File: src/rtl/compare_stream_tracker.sv
// Streaming sample comparator: compares each accepted sample with the previous one and
// tracks running max/min plus an equal-run count. Define SIGNED_CMP_EN for two's-complement ordering.
module compare_stream_tracker (
   input  logic       clk,
   input  logic       rst,
   input  logic       clr,
   input  logic       in_valid,
   input  logic [0:3] in_data,
   output logic       in_ready,
   output logic       out_valid,
   input  logic       out_ready,
   output logic       out_G,
   output logic       out_L,
   output logic       out_E,
   output logic       out_first,
   output logic [0:3] max_val,
   output logic [0:3] min_val,
   output logic [0:3] eq_run
);

   typedef enum logic {EMPTY, TRACK} state_t;

   state_t     r_state;
   logic [0:3] r_prev;
   logic [0:3] r_max;
   logic [0:3] r_min;
   logic [0:3] r_eq_run;
   logic       r_out_valid;
   logic       r_out_first;
   logic       r_out_g;
   logic       r_out_l;
   logic       r_out_e;

   logic       w_in_xfer;
   logic       w_gt_prev;
   logic       w_lt_prev;

   // Ordering key: flipping the sign bit maps two's complement onto unsigned order.
   function automatic logic [0:3] f_key(input logic [0:3] a);
`ifdef SIGNED_CMP_EN
      return {~a[0], a[1:3]};
`else
      return a;
`endif
   endfunction

   function automatic logic f_gt(input logic [0:3] a, input logic [0:3] b);
      return f_key(a) > f_key(b);
   endfunction

   function automatic logic f_lt(input logic [0:3] a, input logic [0:3] b);
      return f_key(a) < f_key(b);
   endfunction

   function automatic logic [0:3] f_sat_inc(input logic [0:3] a);
      return (a == 4'd15) ? a : a + 4'd1;
   endfunction

   assign in_ready  = !rst && !clr && (!r_out_valid || out_ready);
   assign w_in_xfer = in_valid && in_ready;
   assign w_gt_prev = f_gt(in_data, r_prev);
   assign w_lt_prev = f_lt(in_data, r_prev);

   always_ff @(posedge clk) begin
      if (rst || clr) begin
         r_state     <= EMPTY;
         r_prev      <= '0;
         r_max       <= '0;
         r_min       <= '0;
         r_eq_run    <= '0;
         r_out_valid <= 1'b0;
         r_out_first <= 1'b0;
         r_out_g     <= 1'b0;
         r_out_l     <= 1'b0;
         r_out_e     <= 1'b0;
      end else if (w_in_xfer) begin
         r_out_valid <= 1'b1;
         r_prev      <= in_data;
         case (r_state)
            EMPTY: begin
               r_state     <= TRACK;
               r_out_first <= 1'b1;
               r_out_g     <= 1'b0;
               r_out_l     <= 1'b0;
               r_out_e     <= 1'b0;
               r_max       <= in_data;
               r_min       <= in_data;
               r_eq_run    <= '0;
            end
            TRACK: begin
               r_state     <= TRACK;
               r_out_first <= 1'b0;
               r_out_g     <= w_gt_prev;
               r_out_l     <= w_lt_prev;
               r_out_e     <= !w_gt_prev && !w_lt_prev;
               if (f_gt(in_data, r_max))
                  r_max <= in_data;
               if (f_lt(in_data, r_min))
                  r_min <= in_data;
               r_eq_run    <= (w_gt_prev || w_lt_prev) ? 4'd0 : f_sat_inc(r_eq_run);
            end
            default: r_state <= EMPTY;
         endcase
      end else if (out_ready) begin
         // Result consumed with nothing new arriving: drop valid, keep the rest.
         r_out_valid <= 1'b0;
      end
   end

   assign out_valid = r_out_valid;
   assign out_first = r_out_first;
   assign out_G     = r_out_g;
   assign out_L     = r_out_l;
   assign out_E     = r_out_e;
   assign max_val   = r_max;
   assign min_val   = r_min;
   assign eq_run    = r_eq_run;

endmodule

File: config.mk
export PLATFORM = asap7
export DESIGN_NAME = compare_stream_tracker
export DESIGN_NICKNAME = d
export VERILOG_FILES = /design/src/rtl/compare_stream_tracker.sv
export SDC_FILE = /design/constraint.sdc
export NUM_CORES = 1
export LEC_CHECK = 0
export ABC_AREA = 0
export ABC_CLOCK_PERIOD_IN_PS = 230
export BUFFER_PORTS_ARGS = -buffer_cell BUFx2_ASAP7_75t_R
export CORE_AREA = 1.2 1.2 7 7.2
export CORNER = BC
export CTS_BUF_LIST = BUFx8_ASAP7_75t_R
export DETAILED_ROUTE_END_ITERATION = 8
export DIE_AREA = 0 0 8.2 8.4
export PLACE_DENSITY = 0.87
export REMOVE_ABC_BUFFERS = 1
export SYNTH_ARGS = -nofsm -noshare
export SYNTH_HDL_FRONTEND = slang
export SYNTH_SLANG_ARGS = --single-unit
File: constraint.sdc
# times in ps, capacitances in fF
create_clock -name clk -period 230 [get_ports clk]
set_clock_uncertainty 20 [all_clocks]
set_input_delay 46 -clock clk [delete_from_list [all_inputs] [get_ports clk]]
set_output_delay 46 -clock clk [all_outputs]
set_load 0.5 [all_outputs]
* Word-level counts from Yosys, hierarchy flattened
Index checks and enable logic that the tools add are counted.
** Cells by class
- Add/sub/neg operators :: 1
- Magnitude comparators :: 4
- Equality and inequality tests :: 4
- Muxes and demuxes :: 13
- Bitwise operators :: 1
- Reductions and logical operators :: 16
** Operators by type and width (number)
- $pmux W4 S2 :: 3
- $mux W4 :: 4
- $gt A4 B4 Y1 :: 2
- $lt A4 B4 Y1 :: 2
- $pmux W1 S2 :: 4
- $reduce_and A2 Y1 :: 3
- $logic_not A1 Y1 :: 5
- $add A4 B1 Y4 const B :: 1
- $eq A4 B4 Y1 const B :: 1
- $logic_and A1 B1 Y1 :: 4
- $ne A2 B1 Y1 const B :: 2
- $logic_or A1 B1 Y1 :: 3
- $ne A3 B3 Y1 const B :: 1
- $mux W1 :: 2
- $reduce_bool A2 Y1 :: 1
- $not A1 Y1 :: 1
** Word-level totals
- Register bits after elaboration :: 22
- Input bits :: 9
- Output and inout port bits :: 18

* Longest topological paths before layout
Gate-level depths: netlist of run 1.
- Depth in word-level cells :: 5
- Gate-level depth with buffers :: 6
- Gate-level depth less buffers :: 4

* Worst setup path before layout of run 1
Ideal clock, no wire load.
- Path kind :: input to register
- Start point :: input in_data[2] (netlist name)
- End point :: register r_min, in the netlist min_val[1]
- Library setup time :: 10.1 ps
- Arrival time :: 157.8 ps
- Required time :: 199.9 ps
- Setup slack :: 42.1 ps
- Stages :: 5
- Path buffers :: 1
- Cells stage by stage :: BUFx4f > AO22x1 > OA211x2 > OR4x1 > OA211x2
** On the way
- Longest elaborated chain between the ends :: 3
** RTL lines
- from (decl) :: line 8 : input logic [0:3] in_data,
- $lt A4 B4 Y1 :: line 52 : return f_key(a) < f_key(b);
- $ne A2 B1 Y1 (no source line)
- $reduce_and A2 Y1 (no source line)
- to (signal assigned) :: line 87 : r_min <= in_data;
- to (signal assigned) :: line 99 : r_min <= in_data;
- to (decl) :: line 26 : logic [0:3] r_min;
Every way passes these cells.
A chain may end at the register's enable or synchronous reset.

* Worst setup path after layout of run 1
- Start point :: register r_out_valid (netlist: out_valid)
- End point :: output in_ready
** On the way
- Longest elaborated chain between the ends :: 3
** RTL lines
- from (decl) :: line 28 : logic r_out_valid;
- from (signal assigned) :: line 71 : r_out_valid <= 1'b0;
- from (signal assigned) :: line 77 : r_out_valid <= 1'b1;
- from (signal assigned) :: line 106 : r_out_valid <= 1'b0;
- $logic_not A1 Y1 :: line 59 : assign in_ready = !rst && !clr && (!r_out_valid || out_ready);
- $logic_or A1 B1 Y1 :: line 59
- $logic_and A1 B1 Y1 :: line 59
- to (decl) :: line 9 : output logic in_ready,
Every way passes these cells.

==> summary.txt, run 1 <==
Route
  • Via Count: between 1k and 1.5k
  • Detailed Route WL: around 340 µm
  • Routed WL per cell: between 1.5 and 2 µm
  • Post-DR vias/cell: 6.620
  • Initial DRC Count: 41
  • # DRC: 0
  • Remaining antenna violation count: 0
  • Pre-antenna DRT Iters: 2

Cells and area
  • Fin cells: 200
  • Multi-input logic area: 9.171 µm²
  • Layout area overhead: 17.47%
  • Layout cell share with drive strength beyond 1: 37.97%
  • Final #Nets: 168
  • Fill cells: 170
  • FF/Latch Area: between 6 and 7 µm²
  • Antenna diodes: 0

Clocking
  • PostCTS Resize Cnt: 0
  • CTS max path bufs: 2
  • TritonCTS Buffers: 3
  • Clock Sinks: 22
  • CTS Hold Bufs: 0
  • Clk pin slew, worst setup/hold paths: 12 ps
  • CTS tree: done
  • Worst skew pair latency: 34 ps
  • Post-CTS Setup Bufs: 0
  • Root Buffer: BUFx8
  • # H-tree levels: 1

Hold path
  • HP Class: input port to register
  • Hold_sp: in_valid
  • Hold Crit Depth: 2

Logic synthesis
  • Post-synthesis instance area: 17.44 µm²
  • Top cells by area, synth: DFFHQNx1, INVx1, OA211x2
  • Top cell type's share of synthesized area: 36.79%
  • Register area share after synthesis: a little under two fifths
  • Async S/R FF share, synth: 0%
  • Yosys warnings: 1
  • Post-synth top cells: INVx1, DFFHQNx1, AO21x1
  • Cell with the most instances after synthesis: INVx1
  • Post-synthesis cell type count: 32
  • Mapped Cells: 134
  • Syn avg cell area: 0.1301 µm²
  • Synth Flop Type: DFFHQNx1
  • FF+latch count, synth: 22
  • Area leader, netlist: DFFHQNx1

STA
  • Period utilization: 83.39%
  • F_max: 5214 MHz
  • Worst slew margin: around four fifths
  • RSZ-0062 raised after global routing: false
  • Tmin final: 191.8 ps
  • Tightest Pin Transition: 69.91 ps
  • Final TNS setup: 0 ps
  • Setup violators final: 0
  • Slew Limit Fails: 0
  • Endpoints failing hold: 0

Global route
  • Overflow after GRT: 0
  • Wire length of the first global-routing pass: 567 µm
  • Number of global-route vias before repair: 1289
  • GRT Total Usage: roughly 6.3%
  • Pin count of the biggest net entering global routing: 20

Placement
  • Count of input and output buffers: 26
  • HPWL after detailed placement: 253.5 µm
  • Gpl congestion: 0.4753
  • DP Cell Count: 196

Floorplan
  • Placeable Area: 32.46 µm²
  • Chip Width: 8.200 µm
  • Die span in y: around 8.4 µm
  • Top Ports: 27
  • Initial Utilization: 53.73%
  • Die Area: 68.88 µm²
  • Cell Rows: 21

Power
  • Pwr dens: 14680 nW/µm²
  • Leakage: 12.62 nW
  • Worst VDD drop: between 0.009 and 0.01 V

Setup path
  • RR Startpoint: out_valid$_SDFFE_PP0P_
  • Crit end category: output port
  • CP Launch Type: register
  • Worst Setup SP: out_valid$_SDFFE_PP0P_
  • Reg2Reg Depth: 4
  • Critical path data arrival time: 126 ps
  • Crit Path Max Fanout: 3
  • CP Data Required Time: 164 ps
  • Setup CP Type: register to output port

Run status
  • Outcome: finished clean

Job
  • Maxcap violations: 0
placed cells by master (no fill, tap or decap), types with 4 or more instances in the layout:
cell      instances
AND2x2            7
AO21x1            9
AOI211x1          4
AND3x1            8
OR3x1             7
AND4x1            4
OA211x2           8
BUFx2            26
INVx1            23
OA22x2            4
DFFHQNx1         22
OR4x1             5
kinds of logic after synthesis:
| kind of cell | after synthesis | share of synthesized area (%) |
|---|---|---|
| and+or+nand+nor | 40 | 22.49 |
| AOI/OAI and AO/OA | 37 | 26.25 |
| DFF | 22 | 36.79 |
| xor gates and xnor gates | 4 | 3.846 |
| buffers and inverters | 31 | 10.62 |
state kept, by name (all words and copies together), names as in the netlist:
name,flops
max_val,4
r_state,1
out_valid,1
out_G,1
min_val,4
out_E,1
out_first,1
out_L,1
eq_run,4
r_prev,4
stage by stage:
step                worst slack [ps]  utilization, %  instance area [µm²]  total power, mW  hold slack [ps]
floorplan                      23.96               -                16.59           0.1817            18.92
global placement               17.16           61.28                19.89           0.1942            21.73
finish                         38.19           63.12                20.48           0.3008            9.497
CTS                            38.05           63.12                20.48           0.3022            9.749
detailed placement             13.95           61.28                19.89           0.1950            21.43
global route                   33.68           63.12                20.48           0.3080            9.115
layer usage:
layer	GRT usage [%]	up-vias	routed length, µm
M1	-	520	-
M2	12.75	714	127
M3	13.54	73	169
M4	2.202	17	27
M5	2.340	0	15
M6	0	0	0
M7	0	-	0
area by class of cell:
type | count | share of cell area [%]
sequential | 22 | 31.32
tap | 42 | 5.979
clock inverter | 1 | 0.3559
multi-input combinational | 81 | 44.77
inverter | 23 | 4.911
clock buffer | 3 | 2.562
timing repair buffer | 28 | 10.11
worst max-delay path, stage by stage (launching register included):
cell and delay, ps:
DFFHQNx1 43, OR2x2 22, AND2x2 14, BUFx2 13
final timing paths:
path | end | slack [ps]
max | in_ready | 38
min | out_valid$_SDFFE_PP0P_ | 9
max reg2reg | min_val[3]$_SDFFE_PP0P_ | 44
min reg2reg | out_first$_SDFFE_PP0P_ | 22
power by group:
group,switching [mW],internal (mW),leakage [nW]
sequential,0.00325,0.148,3.62
clock,0.0484,0.0615,0.506
combinational,0.0205,0.0185,8.50
total,0.0722,0.229,12.6
(Power assumes the default switching activity.)
==> run 2, diff against run 1 <==
--- a/config.mk
+++ b/config.mk
@@ -6,14 +6,14 @@
 export NUM_CORES = 1
 export LEC_CHECK = 0
 export ABC_AREA = 0
-export ABC_CLOCK_PERIOD_IN_PS = 230
+export ABC_CLOCK_PERIOD_IN_PS = 175
 export BUFFER_PORTS_ARGS = -buffer_cell BUFx2_ASAP7_75t_R
-export CORE_AREA = 1.2 1.2 7 7.2
+export CORE_AREA = 1.2 1.2 7.2 7.4
 export CORNER = BC
 export CTS_BUF_LIST = BUFx8_ASAP7_75t_R
 export DETAILED_ROUTE_END_ITERATION = 8
-export DIE_AREA = 0 0 8.2 8.4
-export PLACE_DENSITY = 0.87
+export DIE_AREA = 0 0 8.4 8.6
+export PLACE_DENSITY = 0.85
 export REMOVE_ABC_BUFFERS = 1
 export SYNTH_ARGS = -nofsm -noshare
 export SYNTH_HDL_FRONTEND = slang
==> constraint.sdc (replaced) <==
# times in ps, capacitances in fF
create_clock -name clk -period 175 [get_ports clk]
set_clock_uncertainty 20 [all_clocks]
set_input_delay 35 -clock clk [delete_from_list [all_inputs] [get_ports clk]]
set_output_delay 35 -clock clk [all_outputs]
set_load 0.5 [all_outputs]
==> run 2 against run 1 <==
Effect of this change:
- the flow now finishes with violations (negative setup slack)
- global-route usage rose by 0.15 points
- sequential share of layout area fell by 2.7 points
- cell count rose by 11%
- die area rose by 4.9%
- first-iteration DRC count rose by 2.4%
- utilization rose by 0.52 points
- register-to-register slack got worse by 48 ps
- critical endpoint unchanged
==> summary.txt, run 2 (synthesis results as in run 1) <==
Clocking
  • TritonCTS Buffers: 3 (unchanged)
  • Worst skew pair latency: 34 ps (about the same)
  • # H-tree levels: 1 (unchanged)
  • Clock Sinks: 22 (unchanged)
  • CTS max path bufs: 2 (unchanged)
  • Clk pin slew, worst setup/hold paths: 13 ps (about the same)
  • CTS tree: done
  • Root Buffer: BUFx8

STA
  • Endpoints failing hold: 0 (unchanged)
  • Final hold slack: 2.733 ps (-6.765 ps)
  • F_max: 5298 MHz
  • Final worst slack: -13.74 ps (-51.93 ps)
  • Worst slew margin: 84.07% (+5.9 points)
  • Slew Limit Fails: 0 (unchanged)
  • Period utilization: 107.9%
  • Setup violators final: 7 (+7)
  • RSZ-0062 raised after global routing: true
  • Tmin final: 188.7 ps
  • Tightest Pin Transition: 50.99 ps (-18.93 ps)

Global route
  • Pin count of the biggest net entering global routing: 17 (-15%)
  • Wire length of the first global-routing pass: 616 µm (+8.6%)
  • Most used routing layer: M3
  • M2 GRT Util: 13.23% (+0.47 points)
  • Number of global-route vias before repair: 1407 (+9.2%)
  • Overflow after GRT: 0 (unchanged)
  • GRT Total Usage: 6.487% (+0.15 points)
  • Grt M4 use: 2.760% (+0.56 points)
  • M3 Resource Use GR: 13.48% (-0.061 points)

Setup path
  • Setup CP Type: register to output port
  • Crit Path Max Fanout: 3 (unchanged)
  • Crit end category: output port
  • Critical path data arrival time: 134 ps (+8 ps)
  • CP Launch Type: register
  • CP Data Required Time: 120 ps (-44 ps)

Floorplan
  • Chip Width: 8.400 µm (+2.4%)
  • Die Area: 72.24 µm² (+4.9%)
  • Initial Utilization: 49.42% (-4.3 points)
  • Top Ports: 27 (unchanged)
  • Cell Rows: 22 (+4.8%)
  • Placeable Area: 35.28 µm² (+8.7%)
  • Die span in y: 8.600 µm (+2.4%)

Power
  • Leakage: 14.98 nW (+19%)
  • Pwr dens: 18200 nW/µm² (+24%)
  • Worst VDD drop: 0.005578 V (-43%)

Route
  • Via Count: 1390 (+5.0%)
  • # DRC: 0 (unchanged)
  • M2 wire length: 129 µm (+1.6%)
  • WL M3: 181 µm (+7.1%)
  • Remaining antenna violation count: 0 (unchanged)
  • Initial DRC Count: 42 (+2.4%)
  • Pre-antenna DRT Iters: 2 (unchanged)
  • Post-DR vias/cell: 6.261 (-5.4%)
  • Routed WL per cell: 1.613 µm (-5.4%)
  • DR WL M4: 38 µm (+41%)
  • Detailed Route WL: 358 µm (+5.0%)

Job
  • Maxcap violations: 0 (unchanged)

Cells and area
  • Most common cell after layout, fill and taps aside: BUFx2
  • Multi-input logic area: 9.185 µm² (+0.16%)
  • FF/Latch Area: 6.415 µm² (unchanged)
  • Most frequent cells in the layout: BUFx2, INVx1, DFFHQNx1, BUFx3, AO21x1
  • Layout area overhead: 28.76%
  • Final core utilization: 63.64% (+0.52 points)
  • Antenna diodes: 0 (unchanged)
  • Fill cells: 183 (+7.6%)
  • Layout cell share with drive strength beyond 1: 45.51% (+7.5 points)
  • Final #Nets: 188 (+12%)

Placement
  • HPWL after detailed placement: 286.5 µm (+13%)
  • Count of input and output buffers: 26 (unchanged)
  • Gpl congestion: 0.4920 (+3.5%)

Run status
  • Failing checks: negative setup slack
  • Outcome: finished with violations

Hold path
  • HP Class: input port to register
run 2: path summary, 6_finish.rpt:
check                                       startpoint                      to  slack [ps]  depth (start not counted)
worst max-delay path            out_valid$_SDFFE_PP0P_                in_ready         -14                          4
worst min register to register  out_first$_SDFFE_PP0P_  out_first$_SDFFE_PP0P_          23                          1
worst min-delay path                        in_data[3]  r_prev[3]$_SDFFE_PP0P_           3                          2
worst max register to register  out_valid$_SDFFE_PP0P_  eq_run[0]$_SDFFE_PP0P_          -4                          6
run 2: stage by stage:
step / std cells / setup WS, ps / TNS [ps] / power, mW / instance area [µm²]
4_1_cts: 222 / -13.00 / -21.85 / 0.4106 / 22.45
2_1_floorplan: 126 / -20.04 / -190.0 / 0.2389 / 16.59
3_5_place_dp: 216 / -20.71 / -242.8 / 0.2679 / 21.64
3_3_place_gp: 216 / -16.89 / -212.5 / 0.2667 / 21.64
6_report: 222 / -13.74 / -32.14 / 0.4086 / 22.45
5_1_grt: 222 / -16.10 / -61.25 / 0.4178 / 22.45
run 2: repair_timing:
action	4_1_cts	5_1_grt
setup buffers	1	0
gates resized for setup	3	0
gates cloned	0	0
endpoints found under the setup margin	11	13
endpoints found under the hold margin	1	0
hold buffers	1	0
pin swaps	3	1
run 2: per-layer routing:
layer / up-vias / share of wire (%)
M1: 560 / -
M2: 724 / 36
M3: 94 / 51
M4: 12 / 11
M5: 0 / 2.5
M6: 0 / 0
M7: - / 0
run 2: where the power goes:
part	switching, mW	leakage [nW]	internal, mW
Sequential	0.00323	3.62	0.195
Combinational	0.0306	10.9	0.0346
Clock	0.0641	0.506	0.0809
Total	0.0979	15.0	0.311
run 2: final cells by class:
type	instances	share of cell area, %
multi-input cells	81	40.91
clock buffers	3	2.338
flip-flops and latches	22	28.57
well taps	44	5.714
repair buffers	48	17.66
clock inverters	1	0.3247
inverters	23	4.481
run 2: worst max-delay path, stage by stage (launching register included):
cell and delay, ps:
DFFHQNx1 38, BUFx3 16, OR2x2 18, AND2x2 15
BUFx3 12
==> run 3, diff against run 2 <==
--- a/config.mk
+++ b/config.mk
@@ -10,7 +10,7 @@
 export BUFFER_PORTS_ARGS = -buffer_cell BUFx2_ASAP7_75t_R
 export CORE_AREA = 1.2 1.2 7.2 7.4
 export CORNER = BC
-export CTS_BUF_LIST = BUFx8_ASAP7_75t_R
+export CTS_BUF_LIST = BUFx4_ASAP7_75t_R BUFx8_ASAP7_75t_R
 export DETAILED_ROUTE_END_ITERATION = 8
 export DIE_AREA = 0 0 8.4 8.6
 export PLACE_DENSITY = 0.85
==> run 3 against run 2 <==
Effect of this change:
- the run still ends with negative setup slack unresolved
- critical path depth stayed put
- utilization grew 1.4 points
- cell count rose by 3.2%
- worst hold slack improved by 1.2 ps
- clock-buffer cell count unchanged
- largest cell class unchanged
- highest routed layer unchanged
==> summary.txt, run 3 (synthesis results as in run 1) <==
Run status
  • Outcome: finished with violations
  • Failing checks: negative setup slack

STA
  • Worst slew margin: 89.08% (+5.0 points)
  • Slew Limit Fails: 0 (unchanged)
  • Tmin final: 195.3 ps (+6.519 ps)
  • Setup violators final: 12 (+5)
  • Final worst slack: -20.26 ps (-6.519 ps)
  • Period utilization: 111.6% (+3.7 points)
  • RSZ-0062 raised after global routing: true
  • Tightest Pin Transition: 34.94 ps (-16.04 ps)
  • F_max: 5121 MHz (-3.3%)
  • Endpoints failing hold: 0 (unchanged)

Placement
  • Count of input and output buffers: 26 (unchanged)
  • DP Cell Count: 216 (unchanged)
  • Dpl cell area: 21.64 µm² (unchanged)
  • Gpl congestion: 0.4920 (unchanged)
  • HPWL after detailed placement: 286.5 µm (unchanged)

Setup path
  • Setup CP Type: register to output port
  • Worst r2r dst: eq_run[0]$_SDFFE_PP0P_
  • Critical path data arrival time: 140 ps (+7 ps)
  • Crit end category: output port
  • CP Data Required Time: 120 ps (about the same)
  • Worst Setup SP: out_valid$_SDFFE_PP0P_
  • Setup slack, reg-to-reg: -6 ps (-2 ps)
  • CP Launch Type: register
  • Crit Path Max Fanout: 2 (-1)
  • CP endpoint: in_ready
  • Reg2Reg Depth: 6 (unchanged)
  • RR Startpoint: out_valid$_SDFFE_PP0P_

Hold path
  • HP Class: input port to register
  • Hold_sp: in_data[0]

Global route
  • Wire length of the first global-routing pass: 619 µm (+0.49%)
  • Pin count of the biggest net entering global routing: 17 (unchanged)
  • GRT Total Usage: 6.517% (+0.030 points)
  • Overflow after GRT: 0 (unchanged)
  • Number of global-route vias before repair: 1404 (-0.21%)

Clocking
  • CTS tree: done
  • TritonCTS Buffers: 3 (unchanged)
  • CTS max path bufs: 2 (unchanged)
  • Clk pin slew, worst setup/hold paths: 19 ps (+6 ps)
  • Clock Sinks: 22 (unchanged)
  • # H-tree levels: 1 (unchanged)
  • Worst skew pair latency: 40 ps (+5 ps)
  • Root Buffer: BUFx4

Floorplan
  • Die span in y: 8.600 µm (unchanged)
  • Die Area: 72.24 µm² (unchanged)
  • Placeable Area: 35.28 µm² (unchanged)
  • Top Ports: 27 (unchanged)
  • Chip Width: 8.400 µm (unchanged)
  • Initial Utilization: 49.42% (unchanged)
  • Cell Rows: 22 (unchanged)

Cells and area
  • Most frequent cells in the layout: BUFx2, BUFx3, INVx1, DFFHQNx1, AO21x1
  • Most common cell after layout, fill and taps aside: BUFx2
  • Layout area overhead: 31.60%
  • Antenna diodes: 0 (unchanged)
  • Layout cell share with drive strength beyond 1: 49.19% (+3.7 points)
  • Final #Nets: 195 (+3.7%)
  • Fin area: 22.95 µm² (+2.2%)
  • Fin cells: 229 (+3.2%)

Power
  • Sequential share of power: 53.1% (+4.5 points)
  • Clock Power Share: 28.5% (-7.0 points)
  • Pwr dens: 16160 nW/µm² (-11%)
  • Final total power: 0.3709 mW (-9.2%)
  • Pint: 0.2751 mW (-11%)
  • Sw frac: 25.83% (+1.9 points)
  • Comb power frac: 18.4% (+2.4 points)
  • Switching pwr: 0.09578 mW (-2.2%)
  • Worst VDD drop: 0.004778 V (-14%)
  • Leakage: 15.63 nW (+4.4%)

Route
  • Routed WL per cell: 1.576 µm (-2.2%)
  • DR WL M4: 34 µm (-11%)
  • Initial DRC Count: 22 (-48%)
  • Post-DR vias/cell: 6.092 (-2.7%)
  • Pre-antenna DRT Iters: 4 (+2)
  • # DRC: 0 (unchanged)
  • Via Count: 1395 (+0.36%)
  • WL M3: 188 µm (+3.9%)
  • M2 wire length: 129 µm (unchanged)
  • Detailed Route WL: 361 µm (+0.84%)
  • Remaining antenna violation count: 0 (unchanged)

Job
  • Maxcap violations: 0 (unchanged)
[run 3: cell types whose count changed in the layout (fill, tap and decap cells not counted), sizes merged]
cell  delta
BUF      +7
[run 3: worst max-delay path, cell delays in order, from the launching register on]
cell,delay (ps)
DFFHQNx1,40
BUFx3,16
OR2x2,17
AND2x2,15
BUFx3,12
[run 3: what timing repair did]
action                     CTS  global route
cloned                       0             0
setup buffers                2             3
hold buffers                 3             1
pin swaps                    2             6
resized for setup            3             4
hold endpoints to repair     2             1
setup endpoints to repair   13            19
[run 3: through the flow]
| step | hold WS (ps) | utilization, % | setup TNS (ps) | setup slack, ps |
|---|---|---|---|---|
| finish | 3.939 | 65.04 | -59.72 | -20.26 |
| floorplan | 18.58 | - | -190.0 | -20.04 |
| CTS | 0.07121 | 63.68 | -37.35 | -19.77 |
| detailed placement | 22.62 | 61.32 | -242.8 | -20.71 |
| global placement | 20.26 | 61.32 | -212.5 | -16.89 |
| global route | 4.005 | 65.04 | -110.4 | -23.67 |
[run 3: layer usage]
layer	global-route usage [%]	vias up	part of all wire (%)
M1	-	574	-
M7	0	-	0
M4	2.701	12	9.4
M6	0	0	0
M3	13.44	77	52
M5	1.902	0	2.5
M2	13.49	732	36
[run 3: power groups by stage]
stage               Clock (mW)  Combinational, mW  Sequential (mW)
CTS                      0.107             0.0665            0.197
finish                   0.106             0.0683            0.197
floorplan                    0             0.0340            0.205
detailed placement           0             0.0634            0.205
global placement             0             0.0623            0.204
global route             0.113             0.0714            0.197
[run 3: layout make-up]
| cell class | count | area (µm²) |
|---|---|---|
| fill | 168 | 12.33 |
| multi-input combinational | 81 | 9.317 |
| sequential | 22 | 6.415 |
| timing repair buffer | 55 | 4.534 |
| tap | 44 | 1.283 |
| inverter | 23 | 1.021 |
| clock buffer | 3 | 0.3062 |
| clock inverter | 1 | 0.07290 |
[run 3: worst min-delay path by stage]
stage          slack, ps  cells past startpoint                      end
2_1_floorplan         19                      1   r_prev[3]$_SDFFE_PP0P_
3_3_place_gp          20                      1   out_first$_SDFFE_PP0P_
3_5_place_dp          23                      1   out_first$_SDFFE_PP0P_
4_1_cts             0.07                      2   r_prev[2]$_SDFFE_PP0P_
5_1_grt                4                      2  max_val[0]$_SDFFE_PP0P_
6_report               4                      2  max_val[0]$_SDFFE_PP0P_
